<file path="src/rtl/dca_matrix_seq_ctrl_if.sv">
// Bundles the command, row streams and matrix-register strobes of the DCA matrix sequencer.
// DCA_MATRIX_SEQ_PERF_EN adds the stall_cnt performance counter to the bundle.
interface dca_matrix_seq_ctrl_if #(
  parameter int unsigned MATRIX_SIZE      = 8,
  parameter int unsigned BW_TENSOR_SCALAR = 32
);
  localparam int unsigned BW_TENSOR_ROW = MATRIX_SIZE * BW_TENSOR_SCALAR;

  logic                     clear;
  logic                     cmd_valid;
  logic                     cmd_ready;
  logic                     cmd_transpose;
  logic                     in_valid;
  logic                     in_ready;
  logic [BW_TENSOR_ROW-1:0] in_data;
  logic                     out_valid;
  logic                     out_ready;
  logic [BW_TENSOR_ROW-1:0] out_data;
  logic                     done;
  logic                     busy;
  logic                     reg_move_wenable;
  logic [BW_TENSOR_ROW-1:0] reg_move_wdata_list;
  logic                     reg_move_renable;
  logic                     reg_shift_up;
  logic                     reg_shift_left;
  logic                     reg_transpose;
  logic [BW_TENSOR_ROW-1:0] reg_upmost_rdata;
`ifdef DCA_MATRIX_SEQ_PERF_EN
  logic [31:0]              stall_cnt;
`endif

`ifdef DCA_MATRIX_SEQ_PERF_EN
  modport slave (
    input  clear, cmd_valid, cmd_transpose, in_valid, in_data, out_ready, reg_upmost_rdata,
    output cmd_ready, in_ready, out_valid, out_data, done, busy, reg_move_wenable,
           reg_move_wdata_list, reg_move_renable, reg_shift_up, reg_shift_left, reg_transpose,
           stall_cnt
  );
  modport master (
    output clear, cmd_valid, cmd_transpose, in_valid, in_data, out_ready, reg_upmost_rdata,
    input  cmd_ready, in_ready, out_valid, out_data, done, busy, reg_move_wenable,
           reg_move_wdata_list, reg_move_renable, reg_shift_up, reg_shift_left, reg_transpose,
           stall_cnt
  );
`else
  modport slave (
    input  clear, cmd_valid, cmd_transpose, in_valid, in_data, out_ready, reg_upmost_rdata,
    output cmd_ready, in_ready, out_valid, out_data, done, busy, reg_move_wenable,
           reg_move_wdata_list, reg_move_renable, reg_shift_up, reg_shift_left, reg_transpose
  );
  modport master (
    output clear, cmd_valid, cmd_transpose, in_valid, in_data, out_ready, reg_upmost_rdata,
    input  cmd_ready, in_ready, out_valid, out_data, done, busy, reg_move_wenable,
           reg_move_wdata_list, reg_move_renable, reg_shift_up, reg_shift_left, reg_transpose
  );
`endif
endinterface

</file>
<file path="src/rtl/dca_matrix_seq_ctrl.sv">
// Load / optional transpose / drain sequencer that is sole master of a DCA matrix register.
// Defining DCA_MATRIX_SEQ_PERF_EN adds a saturating stall counter (bus.stall_cnt).
module dca_matrix_seq_ctrl #(
  parameter int unsigned MATRIX_SIZE      = 8,
  parameter int unsigned BW_TENSOR_SCALAR = 32
) (
  input  logic                 clk,
  input  logic                 rstnn,
  dca_matrix_seq_ctrl_if.slave bus
);
  localparam int unsigned BW_TENSOR_ROW = MATRIX_SIZE * BW_TENSOR_SCALAR;
  localparam int unsigned CntW = (MATRIX_SIZE > 1) ? $clog2(MATRIX_SIZE) : 1;
  localparam logic [CntW-1:0] LastRow = CntW'(MATRIX_SIZE - 1);

  typedef enum logic [2:0] {
    StIdle, StLoad, StXpose, StSettle, StDrain, StDone
  } state_e;

  state_e          state_q, state_d;
  logic [CntW-1:0] row_cnt_q, row_cnt_d;
  logic            xpose_q, xpose_d;

  logic cmd_ready, cmd_fire, in_ready, out_valid;
  logic move_wen, shift_up, xpose, done;

  always_comb begin
    state_d   = state_q;
    row_cnt_d = row_cnt_q;
    xpose_d   = xpose_q;
    cmd_ready = 1'b0;
    cmd_fire  = 1'b0;
    in_ready  = 1'b0;
    out_valid = 1'b0;
    move_wen  = 1'b0;
    shift_up  = 1'b0;
    xpose     = 1'b0;
    done      = 1'b0;

    // Ready/valid and strobes are masked by clear so an aborted cycle moves nothing.
    unique case (state_q)
      StIdle: begin
        cmd_ready = ~bus.clear;
        if (bus.cmd_valid && cmd_ready) begin
          cmd_fire  = 1'b1;
          xpose_d   = bus.cmd_transpose;
          row_cnt_d = '0;
          state_d   = StLoad;
        end
      end
      StLoad: begin
        in_ready = ~bus.clear;
        move_wen = bus.in_valid & in_ready;
        if (move_wen) begin
          if (row_cnt_q == LastRow) begin
            row_cnt_d = '0;
            state_d   = xpose_q ? StXpose : StDrain;
          end else begin
            row_cnt_d = row_cnt_q + 1'b1;
          end
        end
      end
      StXpose: begin
        xpose   = ~bus.clear;
        state_d = StSettle;
      end
      StSettle: begin
        state_d = StDrain;
      end
      StDrain: begin
        out_valid = ~bus.clear;
        shift_up  = out_valid & bus.out_ready;
        if (shift_up) begin
          if (row_cnt_q == LastRow) begin
            row_cnt_d = '0;
            state_d   = StDone;
          end else begin
            row_cnt_d = row_cnt_q + 1'b1;
          end
        end
      end
      StDone: begin
        done    = 1'b1;
        state_d = StIdle;
      end
      default: begin
        state_d = StIdle;
      end
    endcase

    if (bus.clear) begin
      state_d   = StIdle;
      row_cnt_d = '0;
    end
  end

  always_ff @(posedge clk or negedge rstnn) begin
    if (!rstnn) begin
      state_q   <= StIdle;
      row_cnt_q <= '0;
      xpose_q   <= 1'b0;
    end else begin
      state_q   <= state_d;
      row_cnt_q <= row_cnt_d;
      xpose_q   <= xpose_d;
    end
  end

  assign bus.cmd_ready           = cmd_ready;
  assign bus.in_ready            = in_ready;
  assign bus.out_valid           = out_valid;
  assign bus.out_data            = (state_q == StDrain) ? bus.reg_upmost_rdata
                                                        : {BW_TENSOR_ROW{1'b0}};
  assign bus.done                = done;
  assign bus.busy                = (state_q != StIdle);
  assign bus.reg_move_wenable    = move_wen;
  assign bus.reg_move_wdata_list = (state_q == StLoad) ? bus.in_data : {BW_TENSOR_ROW{1'b0}};
  assign bus.reg_move_renable    = 1'b0;
  assign bus.reg_shift_up        = shift_up;
  assign bus.reg_shift_left      = 1'b0;
  assign bus.reg_transpose       = xpose;

`ifdef DCA_MATRIX_SEQ_PERF_EN
  logic [31:0] stall_cnt_q;
  logic        stall;

  assign stall = ((state_q == StLoad) & ~bus.in_valid) | (out_valid & ~bus.out_ready);

  always_ff @(posedge clk or negedge rstnn) begin
    if (!rstnn) begin
      stall_cnt_q <= '0;
    end else if (cmd_fire) begin
      stall_cnt_q <= '0;
    end else if (stall && (stall_cnt_q != 32'hFFFF_FFFF)) begin
      stall_cnt_q <= stall_cnt_q + 32'd1;
    end
  end

  assign bus.stall_cnt = stall_cnt_q;
`endif

endmodule
</file>
<file path="src/flat_wrapper.sv">
// flat-port wrapper written by rule: the top's interface ports become plain ports
module dca_matrix_seq_ctrl_flat 
#(
  parameter int unsigned MATRIX_SIZE      = 8,
  parameter int unsigned BW_TENSOR_SCALAR = 32
)
  (clk, rstnn, bus_clear, bus_cmd_valid, bus_cmd_transpose, bus_in_valid, bus_in_data, bus_out_ready, bus_reg_upmost_rdata, bus_cmd_ready, bus_in_ready, bus_out_valid, bus_out_data, bus_done, bus_busy, bus_reg_move_wenable, bus_reg_move_wdata_list, bus_reg_move_renable, bus_reg_shift_up, bus_reg_shift_left, bus_reg_transpose);
  dca_matrix_seq_ctrl_if #(.MATRIX_SIZE(MATRIX_SIZE), .BW_TENSOR_SCALAR(BW_TENSOR_SCALAR)) bus_i ();
  input  logic clk;
  input  logic rstnn;
  input wire logic [$bits(bus_i.clear)-1:0] bus_clear;
  input wire logic [$bits(bus_i.cmd_valid)-1:0] bus_cmd_valid;
  input wire logic [$bits(bus_i.cmd_transpose)-1:0] bus_cmd_transpose;
  input wire logic [$bits(bus_i.in_valid)-1:0] bus_in_valid;
  input wire logic [$bits(bus_i.in_data)-1:0] bus_in_data;
  input wire logic [$bits(bus_i.out_ready)-1:0] bus_out_ready;
  input wire logic [$bits(bus_i.reg_upmost_rdata)-1:0] bus_reg_upmost_rdata;
  output wire logic [$bits(bus_i.cmd_ready)-1:0] bus_cmd_ready;
  output wire logic [$bits(bus_i.in_ready)-1:0] bus_in_ready;
  output wire logic [$bits(bus_i.out_valid)-1:0] bus_out_valid;
  output wire logic [$bits(bus_i.out_data)-1:0] bus_out_data;
  output wire logic [$bits(bus_i.done)-1:0] bus_done;
  output wire logic [$bits(bus_i.busy)-1:0] bus_busy;
  output wire logic [$bits(bus_i.reg_move_wenable)-1:0] bus_reg_move_wenable;
  output wire logic [$bits(bus_i.reg_move_wdata_list)-1:0] bus_reg_move_wdata_list;
  output wire logic [$bits(bus_i.reg_move_renable)-1:0] bus_reg_move_renable;
  output wire logic [$bits(bus_i.reg_shift_up)-1:0] bus_reg_shift_up;
  output wire logic [$bits(bus_i.reg_shift_left)-1:0] bus_reg_shift_left;
  output wire logic [$bits(bus_i.reg_transpose)-1:0] bus_reg_transpose;
  assign bus_i.clear = bus_clear;
  assign bus_i.cmd_valid = bus_cmd_valid;
  assign bus_i.cmd_transpose = bus_cmd_transpose;
  assign bus_i.in_valid = bus_in_valid;
  assign bus_i.in_data = bus_in_data;
  assign bus_i.out_ready = bus_out_ready;
  assign bus_i.reg_upmost_rdata = bus_reg_upmost_rdata;
  assign bus_cmd_ready = bus_i.cmd_ready;
  assign bus_in_ready = bus_i.in_ready;
  assign bus_out_valid = bus_i.out_valid;
  assign bus_out_data = bus_i.out_data;
  assign bus_done = bus_i.done;
  assign bus_busy = bus_i.busy;
  assign bus_reg_move_wenable = bus_i.reg_move_wenable;
  assign bus_reg_move_wdata_list = bus_i.reg_move_wdata_list;
  assign bus_reg_move_renable = bus_i.reg_move_renable;
  assign bus_reg_shift_up = bus_i.reg_shift_up;
  assign bus_reg_shift_left = bus_i.reg_shift_left;
  assign bus_reg_transpose = bus_i.reg_transpose;
  dca_matrix_seq_ctrl #(.MATRIX_SIZE(MATRIX_SIZE), .BW_TENSOR_SCALAR(BW_TENSOR_SCALAR)) u_core (.clk(clk), .rstnn(rstnn), .bus(bus_i));
endmodule
</file>
<file path="config.mk">
export PLATFORM = asap7
export DESIGN_NAME = dca_matrix_seq_ctrl_flat
export DESIGN_NICKNAME = d
export VERILOG_FILES = /design/src/rtl/dca_matrix_seq_ctrl_if.sv /design/src/rtl/dca_matrix_seq_ctrl.sv /design/src/flat_wrapper.sv
export SDC_FILE = /design/constraint.sdc
export NUM_CORES = 1
export LEC_CHECK = 0
export ABC_AREA = 0
export BUFFER_PORTS_ARGS = -buffer_cell BUFx2_ASAP7_75t_R
export CORE_AREA = 1.5 1.5 34.3 34.5
export CORNER = BC
export CTS_BUF_LIST = BUFx4_ASAP7_75t_R BUFx8_ASAP7_75t_R BUFx16f_ASAP7_75t_R
export DETAILED_ROUTE_END_ITERATION = 8
export DIE_AREA = 0 0 35.8 36
export MAX_ROUTING_LAYER = M5
export PLACE_DENSITY = 0.3
export SLEW_MARGIN = 5
export SYNTH_ARGS = -nofsm -noshare
export SYNTH_HDL_FRONTEND = slang
export SYNTH_SLANG_ARGS = --single-unit
</file>
<file path="constraint.sdc">
# times in ps, capacitances in fF
create_clock -name clk -period 560 [get_ports clk]
set_clock_uncertainty 15 [all_clocks]
set_input_delay 112 -clock clk [delete_from_list [all_inputs] [get_ports clk]]
set_output_delay 112 -clock clk [all_outputs]
set_load 0.5 [all_outputs]
</file>
==> impl_results.md, run 1 <==
- Final ANT Viol Nets: 0
- Top cell type's share of synthesized area: between 70 and 80%
- Most used routing layer: M2
- Vias in the first global route: between 10000 and 15000
- Hold depth: 2
- First-pass GRT wire length: approximately 12000 um
- Pin slew with the least headroom to its limit: 170.8 ps
- Placed cell area: around 140 um2
- Setup bufs post-CTS: 0
- M3 Use GR: roughly 11%
- Initial drt markers: 93
- Tmin final: roughly 460 ps
- Max Cap Viol: 0
- Area Growth Syn to Fin: 143.2%
- Clk slew on worst S/H paths: about 7.5 ps
- Most frequent cells in the layout: BUFx2, AND2x2, AND3x1, INVx1
- Final hold vios: 0
- Longest Clk Path Bufs: 2
- Vias: around 11000
- Sw frac: ~41%
- Total wire length: between 9000 and 10000 um
- Filler cell count: ~4800
- Sw power: 0.5546 mW
- Antenna diode instance count: 0
- Status: finished clean
- Arrival time worst endpoint: approximately 330 ps
- Unrepaired setup endpoints after global routing: no
- Initial core utilization: under 10%
- Peak VDD IR: about 0.0025 V
- Largest net degree at the start of global routing: 104
- GRT Total Usage: between 10% and 20%
- Internal power: between 0.7 and 0.8 mW
- Mean routed wirelength per cell: approximately 5.1 um
- Sequential cell area: 2.654 um2
- Finished Layout Cells: about 1900
- Post-DP HPWL: approximately 9500 um
- Design area: 138.9 um2
- CTS HTree Levels: 1
- GPL Wtd Cong: 0.6934
- Setup TNS: 0 ps
- Clock sinks: 7
- Placed insts: a little under 2000
- # nets final: about 2200
- Part of the power in registers: about 3.0%
- Post-synthesis sequential area ratio: under 10%
- Syn avg cell area: 0.08968 um2
- Fin crit share: between 80 and 90%
- Synth area leader: AND2x2
- Post-cts repair resize count: 0
- WHS: between 30 and 40 ps
- I/O Buffers: 1038
- Synth Warn #: 1
- M4 GRT Util: ~7.3%
- Ports: 1041
- Worst-Skew Late Latency: about 31 ps
- Core area: about 1100 um2
- TritonCTS clock tree: done
- Worst reg2reg setup slack: roughly 280 ps
- Combinational Power Share: between 90% and 100%
- Final setup fails: 0
- Hold_buf cts: 0
- Largest cells by area after synthesis: AND2x2, BUFx2, DFFASRHQNx1
- Die width: 35.80 um
- Power density cells: roughly 9600 nW/um2
- Pleak: between 100 and 150 nW
- Area used by multi-input combinational logic: roughly 50 um2
- Max frequency: 2176 MHz
- Synth Register Bits: 7
- CTS buffer count: 3
- Critical Path RT: 433 ps
- Hold Crit Class: reg2reg
- GR Util M2: 16.41%
- Slew headroom: 46.61%
- Crit path kind: reg2out
- Die H: roughly 36 um
- Number of cell rows: 121
- 1st-pass router iterations: 4
- Clock share of power: approximately 2.7%
- CP Max Fanout: 95
- DIE AREA: 1289 um2
- Synth Instances: 637
- Commonest non-fill, non-tap cell in the layout: BUFx2
- Share of cells above drive strength 1: about 97%
- Root buf cell: BUFx8
- Grt ovf: 0
- Critical path endpoint category: output pin
- Nature of the critical path startpoint: flop
- Mapped Area: roughly 57 um2
- Remaining DRCs: 0
- Vias per cell: about 5.6
- Worst Reg2Reg Path Length in Cells: 5
- Synth cell types: 25
- Count of pins over their slew limit: 0
## layout make-up
class                   instances  area share, %
multi-input cells             558          35.65
inverters                       9         0.3254
tie cells                       9         0.2834
well taps                     303          6.360
repair buffers               1044          55.02
flip-flops and latches          7          1.910
clock buffers                   4         0.4513
## Yosys cell counts, drive strengths merged
cell type and count:
XOR2 1, TIELO 1, NOR2 4, OAI22 1, AOI21 1, OAI21 2, TIEHI 1, AND3 9
NAND2 1, DFFASRHQN 7, AO32 2, AND4 1, AND2 518, INV 9, BUF 61, OA21 5
OA211 2, AO21 3, OR3 7, AOI211 1
## sequential cells by signal, indices dropped and copies added, names as in the netlist
name and count:
u_core.row_cnt_q 3, u_core.state_q 3, u_core.xpose_q 1
## metrics by stage
stage | util [%] | power (mW) | setup WS, ps
2_1_floorplan | - | 0.6854 | 252.3
3_3_place_gp | 12.91 | 1.323 | 165.0
3_5_place_dp | 12.91 | 1.325 | 155.2
4_1_cts | 12.97 | 1.363 | 123.1
5_1_grt | 12.97 | 1.420 | 88.78
6_report | 12.97 | 1.337 | 100.5
## routing by layer
layer / up-vias / wire, um
M7: - / 0
M6: 0 / 0
M5: 0 / 2022
M4: 648 / 1700
M3: 1300 / 2784
M2: 5055 / 3413
M1: 3860 / -
## cell families after synthesis
logic type / share of synthesized area, %
AND/OR/NAND/NOR: 82.75
AO/OA/AOI/OAI: 3.344
buffers and inverters: 8.806
XOR/XNOR: 0.3063
flip-flops: 4.645
other: 0.1531
## path summary, 6_finish.rpt
kind                                     start                           end
hold reg to reg            u_core.row_cnt_q[2]           u_core.row_cnt_q[2]
setup reg to reg             u_core.state_q[0]             u_core.state_q[2]
hold / removal             u_core.row_cnt_q[2]           u_core.row_cnt_q[2]
max in group asynchronous                rstnn           u_core.row_cnt_q[0]
setup / recovery             u_core.state_q[2]  bus_reg_move_wdata_list[117]
min in group asynchronous                rstnn             u_core.state_q[0]
## power groups by stage
stage	Sequential (mW)	Clock (mW)	Combinational (mW)
after floorplan	0.0288	0	0.657
after global placement	0.0394	0	1.28
after detailed placement	0.0400	0	1.29
after CTS	0.0399	0.0367	1.29
after global routing	0.0406	0.0374	1.34
final	0.0402	0.0363	1.26
## critical path: stages (launching register included)
cell and delay, ps:
DFFASRHQNx1 71, AND3x4 51, BUFx6f 46, AND2x2 35, BUFx2 14
Note: power is estimated with default switching activity, not from simulation.
==> run 2: changes to the inputs <==
--- a/config.mk
+++ b/config.mk
@@ -7,11 +7,11 @@
 export LEC_CHECK = 0
 export ABC_AREA = 0
 export BUFFER_PORTS_ARGS = -buffer_cell BUFx2_ASAP7_75t_R
-export CORE_AREA = 1.5 1.5 34.3 34.5
+export CORE_AREA = 1.5 1.5 34.6 34.8
 export CORNER = BC
 export CTS_BUF_LIST = BUFx4_ASAP7_75t_R BUFx8_ASAP7_75t_R BUFx16f_ASAP7_75t_R
 export DETAILED_ROUTE_END_ITERATION = 8
-export DIE_AREA = 0 0 35.8 36
+export DIE_AREA = 0 0 36.1 36.3
 export MAX_ROUTING_LAYER = M5
 export PLACE_DENSITY = 0.3
 export SLEW_MARGIN = 5
==> constraint.sdc (replaced) <==
# times in ps, capacitances in fF
create_clock -name clk -period 440 [get_ports clk]
set_clock_uncertainty 15 [all_clocks]
set_input_delay 88 -clock clk [delete_from_list [all_inputs] [get_ports clk]]
set_output_delay 88 -clock clk [all_outputs]
set_load 0.5 [all_outputs]
==> run 2 against run 1 <==
First-iteration DRC count grew 16%. Core utilization is 0.14 points lower. Routed wire length decreased by 5.0%. Clock power up 27%. Count of clock-buffer cells in the layout unchanged. Critical path depth up 1. Flip-flop and latch count unchanged. Worst setup slack worse by 43 ps. Via count up 1.1%. Largest cell class unchanged. Largest power group unchanged. Highest routed layer unchanged.
==> impl_results.md, run 2 (synthesis results as in run 1) <==
- DIE AREA: ~1300 um2
- Status: finished clean
- Sequential cell area: around 2.7 um2
- Finished Layout Cells: between 1500 and 2000
- Antenna diode instance count: 0
- Nature of the critical path startpoint: flop
- Initial core utilization: roughly 5.2%
- Post-DP HPWL: 9135 um
- R2r endpoint: u_core.state_q[2]
- Number of cell rows: about 120
- Critical path endpoint category: output pin
- Tmin final: about 380 ps
- Filler cell count: about 4800
- Initial drt markers: about 110
- Fin crit share: 86.87%
- Max Cap Viol: 0
- Most frequent cells in the layout: BUFx2, AND2x2, AND3x1, INVx1
- # nets final: 2156
- Setup bufs post-CTS: 0
- GPL Wtd Cong: around 0.73
- Setup TNS: 0 ps
- Hold_buf cts: 0
- Clock sinks: 7
- Critical R2R Launch: u_core.state_q[0]
- GRT Total Usage: a little over a tenth
- Root buf cell: BUFx8
- CTS buffer count: 3
- Post-cts repair resize count: 0
- Unrepaired setup endpoints after global routing: no
- Crit path kind: reg2out
- Count of pins over their slew limit: 0
- Mean routed wirelength per cell: 4.855 um
- Final Core Density: around 13%
- Pin slew with the least headroom to its limit: around 120 ps
- Ports: 1041
- Largest net degree at the start of global routing: about 110
- Pleak: around 100 nW
- Die H: between 30 and 40 um
- Share of cells above drive strength 1: approximately 97%
- Final setup fails: 0
- CTS HTree Levels: 1
- I/O Buffers: 1038
- Grt ovf: 0
- Max frequency: ~2600 MHz
- Peak VDD IR: around 0.0037 V
- Vias in the first global route: 11241
- Remaining DRCs: 0
- Hold Crit Class: reg2reg
- Biggest regs: u_core.row_cnt_q: 3 flops, u_core.state_q: 3 flops, u_core.xpose_q: 1 flops
- Final hold vios: 0
- Worst-Skew Late Latency: approximately 32 ps
- Area used by multi-input combinational logic: just under 50 um2
- 1st-pass router iterations: 4
- Final ANT Viol Nets: 0
- Worst reg2reg setup slack: ~190 ps
- CP Max Fanout: ~110
- Longest Clk Path Bufs: 2
- Commonest non-fill, non-tap cell in the layout: BUFx2
- Total wire length: ~9400 um
- Power, Total: approximately 1.7 mW
- Die width: 36.10 um
- Arrival time worst endpoint: around 280 ps
- Core area: 1089 um2
- HP Start: u_core.row_cnt_q[2]
- Hold Crit Endpoint: u_core.row_cnt_q[2]
- Slew headroom: approximately three fifths
- Placed insts: slightly below 2000
- Vias per cell: approximately 5.7
- Power density cells: about 12000 nW/um2
- Hold depth: 2
- Critical Path RT: ~340 ps
- Clk slew on worst S/H paths: 8 ps
- Vias: 10981
- First-pass GRT wire length: around 12000 um
- Worst Reg2Reg Path Length in Cells: 5
- TritonCTS clock tree: done
- Area Growth Syn to Fin: 144.6%
run 2: cell types whose count changed in the layout (fill, tap and decap cells not counted):
cell	delta
BUFx24	+1
BUFx6f	-1
BUFx3	+5
run 2: worst max-delay path by stage:
| stage | depth (start not counted) | start | slack [ps] | to |
|---|---|---|---|---|
| 3_5_place_dp | 4 | u_core.state_q[2] | 105 | bus_reg_move_wdata_list[117] |
| 3_3_place_gp | 5 | u_core.state_q[0] | 109 | bus_reg_move_wdata_list[117] |
| 5_1_grt | 5 | u_core.state_q[0] | 38 | bus_out_data[216] |
| 6_report | 5 | u_core.state_q[0] | 58 | bus_out_data[219] |
| 2_1_floorplan | 4 | bus_clear | 180 | bus_reg_move_wenable |
| 4_1_cts | 5 | u_core.state_q[0] | 69 | bus_reg_move_wdata_list[117] |
run 2: cell type report:
cell class | count | share of cell area [%]
tie | 9 | 0.2817
multi-input combinational | 558 | 35.44
sequential | 7 | 1.899
clock buffer | 4 | 0.4487
tap | 306 | 6.386
inverter | 9 | 0.3235
timing repair buffer | 1049 | 55.22
run 2: metrics by stage:
stage / setup WS [ps] / hold slack, ps / instance area (um2)
2_1_floorplan: 180.3 / 32.86 / 57.43
3_3_place_gp: 109.4 / 35.21 / 139.1
3_5_place_dp: 104.6 / 35.89 / 139.1
4_1_cts: 69.36 / 36.21 / 139.7
5_1_grt: 38.05 / 37.84 / 139.7
6_report: 57.79 / 35.95 / 139.7
run 2: worst max-delay path, stage by stage (launching register included):
cell and delay, ps:
DFFASRHQNx1 71, NAND2x1 32, NOR2x2 33, BUFx24 39, AND2x2 29, BUFx2 16
run 2: per-layer routing:
layer  track usage (%)  wire (um)
M4               8.362       1848
M2               14.22       3043
M7                   -          0
M5               9.269       1886
M3               10.22       2649
M6                   -          0
run 2: power breakdown:
part / internal (mW) / total [mW] / switching [mW]
sequential: 0.0309 / 0.0510 / 0.0201
combinational: 0.932 / 1.60 / 0.673
clock: 0.0360 / 0.0461 / 0.0101
total: 0.999 / 1.70 / 0.703
==> run 3: changes to the inputs <==
--- a/config.mk
+++ b/config.mk
@@ -5,13 +5,13 @@
 export SDC_FILE = /design/constraint.sdc
 export NUM_CORES = 1
 export LEC_CHECK = 0
-export ABC_AREA = 0
+export ABC_AREA = 1
 export BUFFER_PORTS_ARGS = -buffer_cell BUFx2_ASAP7_75t_R
-export CORE_AREA = 1.5 1.5 34.6 34.8
+export CORE_AREA = 1.5 1.5 34.1 34.3
 export CORNER = BC
 export CTS_BUF_LIST = BUFx4_ASAP7_75t_R BUFx8_ASAP7_75t_R BUFx16f_ASAP7_75t_R
 export DETAILED_ROUTE_END_ITERATION = 8
-export DIE_AREA = 0 0 36.1 36.3
+export DIE_AREA = 0 0 35.6 35.8
 export MAX_ROUTING_LAYER = M5
 export PLACE_DENSITY = 0.3
 export SLEW_MARGIN = 5
==> constraint.sdc (replaced) <==
# times in ps, capacitances in fF
create_clock -name clk -period 400 [get_ports clk]
set_clock_uncertainty 15 [all_clocks]
set_input_delay 80 -clock clk [delete_from_list [all_inputs] [get_ports clk]]
set_output_delay 80 -clock clk [all_outputs]
set_load 0.5 [all_outputs]
==> run 3 against run 2 <==
Clock power rose by 10%. Core utilization rose by 0.71 points. Synthesized area rose by 7.1%. Sequential power rose by 11%. Register-to-register slack got worse by 41 ps. Worst setup slack got worse by 34 ps.
==> impl_results.md, run 3 <==
- GPL Wtd Cong: 0.7438
- Worst Reg2Reg Path Length in Cells: 8
- Hold Crit Class: in2async
- Post-synthesis sequential area ratio: under 10%
- Part of the power in registers: 2.7%
- Most instantiated cells after synthesis: AND2x2, BUFx3, BUFx2
- Synth Instances: 660
- Vias in the first global route: 10995
- Clock share of power: under 10%
- Count of pins over their slew limit: 0
- Post-synthesis xor/xnor area fraction: 0.2622%
- Ports: 1041
- Biggest regs: u_core.row_cnt_q: 3 flops, u_core.state_q: 3 flops, u_core.xpose_q: 1 flops
- Most frequent cells in the layout: BUFx2, AND2x2, NOR2x1, INVx1, BUFx3
- Critical path endpoint category: output pin
- Longest Clk Path Bufs: 2
- Placed cell area: 142.5 um2
- Synth Register Bits: 7
- Post-synthesis compound-gate area fraction: 2.193%
- Tmin final: about 380 ps
- Unrepaired setup endpoints after global routing: no
- Pleak: ~100 nW
- Max frequency: about 2700 MHz
- Power density cells: about 15000 nW/um2
- Synth cell types: 22
- Most used routing layer: M2
- Die H: 35.80 um
- Synth area leader: AND2x2
- Initial drt markers: roughly 100
- Worst-Skew Late Latency: roughly 32 ps
- Largest net degree at the start of global routing: between 100 and 150
- Adder-Cell Fraction of Synth Area: 0%
- Final setup fails: 0
- Sw power: 0.8857 mW
- Vias: ~11000
- Total wire length: between 9000 and 10000 um
- Mean routed wirelength per cell: a little under 5 um
- GRT Total Usage: a little over a tenth
- Number of cell rows: between 100 and 150
- Syn avg cell area: ~0.093 um2
- I/O Buffers: between 1000 and 1500
- Critical Path RT: around 310 ps
- Antenna diode instance count: 0
- Crit path kind: reg2out
- Max Cap Viol: 0
- Top cell type's share of synthesized area: 73.52%
- Vias per cell: between 5 and 6
- Arrival time worst endpoint: between 200 and 300 ps
- TritonCTS clock tree: done
- M3 Use GR: 13.19%
- 1st-pass router iterations: 4
- Internal power: between 1 and 1.5 mW
- Pin slew with the least headroom to its limit: ~150 ps
- Power, Total: 2.124 mW
- Peak VDD IR: around 0.0047 V
- Async S/R FF share, synth: between 90% and 100%
- Status: finished clean
- Largest family of logic cells by synthesized area: simple AND/OR/NAND/NOR gates
- Placed insts: 1960
- Final hold vios: 0
- Grt ovf: 0
- M4 GRT Util: between 8 and 9%
- Design area: roughly 140 um2
- Nature of the critical path startpoint: flop
- Finished Layout Cells: approximately 2000
- Largest cells by area after synthesis: AND2x2, BUFx3, DFFASRHQNx1
- Clock sinks: 7
- Mapped Area: roughly 61 um2
- Remaining DRCs: 0
- CTS buffer count: 3
- Setup TNS: 0 ps
- Commonest non-fill, non-tap cell in the layout: BUFx2
- Root buf cell: BUFx8
- Most used DFF post-synth: DFFASRHQNx1
- Initial core utilization: ~5.7%
- Area Growth Syn to Fin: 135.6%
- Die width: approximately 36 um
- Combinational Power Share: between 90% and 100%
- Final ANT Viol Nets: 0
- DIE AREA: 1274 um2
- Clk slew on worst S/H paths: 8 ps
- Most numerous cell in the Yosys netlist: AND2x2
- Share of cells above drive strength 1: 95.80%
- Post-DP HPWL: between 9000 and 10000 um
- Sw frac: 41.70%
- CTS HTree Levels: 1
- Slew headroom: between 50% and 60%
- Final WS setup: roughly 23 ps
- Simple-Gate Fraction of Synth Area: 83.10%
- First-pass GRT wire length: 11620 um
- GR Util M2: between 15 and 20%
- # nets final: ~2200
- Fin crit share: a little over nine tenths
- DP Worst Slack: approximately 72 ps
- Synth Warn #: 1
- Core area: approximately 1100 um2
- CP Max Fanout: 48
## run 3: path summary, 6_finish.rpt
| check | from | end | slack (ps) |
|---|---|---|---|
| setup / recovery | u_core.state_q[0] | bus_reg_move_wdata_list[231] | 23 |
| hold / removal | rstnn | u_core.row_cnt_q[0] | 34 |
| setup reg to reg | u_core.state_q[0] | u_core.state_q[0] | 144 |
| hold reg to reg | u_core.row_cnt_q[2] | u_core.row_cnt_q[2] | 41 |
| max in group asynchronous | rstnn | u_core.state_q[0] | 327 |
| min in group clk | u_core.row_cnt_q[2] | u_core.row_cnt_q[2] | 41 |
## run 3: cell type report
class / instances / area (um2)
Inverter: 16 / 0.8019
Fill cell: 4744 / 919.7
Multi-Input combinational cell: 573 / 52.33
Sequential cell: 7 / 2.654
Timing Repair Buffer: 1058 / 78.44
Tap cell: 303 / 8.835
Tie cell: 9 / 0.3937
Clock buffer: 4 / 0.6269
## run 3: power groups by stage
stage	Combinational (mW)	Sequential, mW	Clock [mW]
2_1_floorplan	1.11	0.0507	0
3_3_place_gp	2.02	0.0658	0
3_5_place_dp	2.02	0.0662	0
4_1_cts	2.02	0.0659	0.0511
5_1_grt	2.14	0.0574	0.0527
6_report	2.02	0.0564	0.0507
## run 3: cells by family after synthesis
kind of cell / count (synthesis)
other: 2
buffers and inverters: 78
AOI/OAI and AO/OA: 12
and+or+nand+nor: 560
DFF: 7
xor gates and xnor gates: 1
## run 3: per-stage QoR
step	util (%)	hold slack [ps]
after CTS	13.46	31.40
after global placement	13.40	41.36
after global routing	13.54	32.97
after detailed placement	13.40	41.05
final	13.54	33.82
after floorplan	-	38.66
## run 3: repair_timing
action,4_1_cts,5_1_grt
hold buffers,0,0
gates resized for setup,0,1
endpoints found under the hold margin,0,0
endpoints found under the setup margin,0,66
setup buffers,0,5
## run 3: worst max-delay path, stage by stage (launching register included)
cell	delay, ps
DFFASRHQNx1	64
INVx2	19
NAND3x2	20
INVx4	10
BUFx16f	19
BUFx4f	40
AND2x2	22
BUFx2	13
## run 3: per-layer routing
layer	wire (um)	vias up	part of all wire [%]
M1	-	3932	-
M2	3195	5068	34
M3	3270	1283	34
M4	1781	543	19
M5	1255	0	13
M6	0	0	0
M7	0	-	0
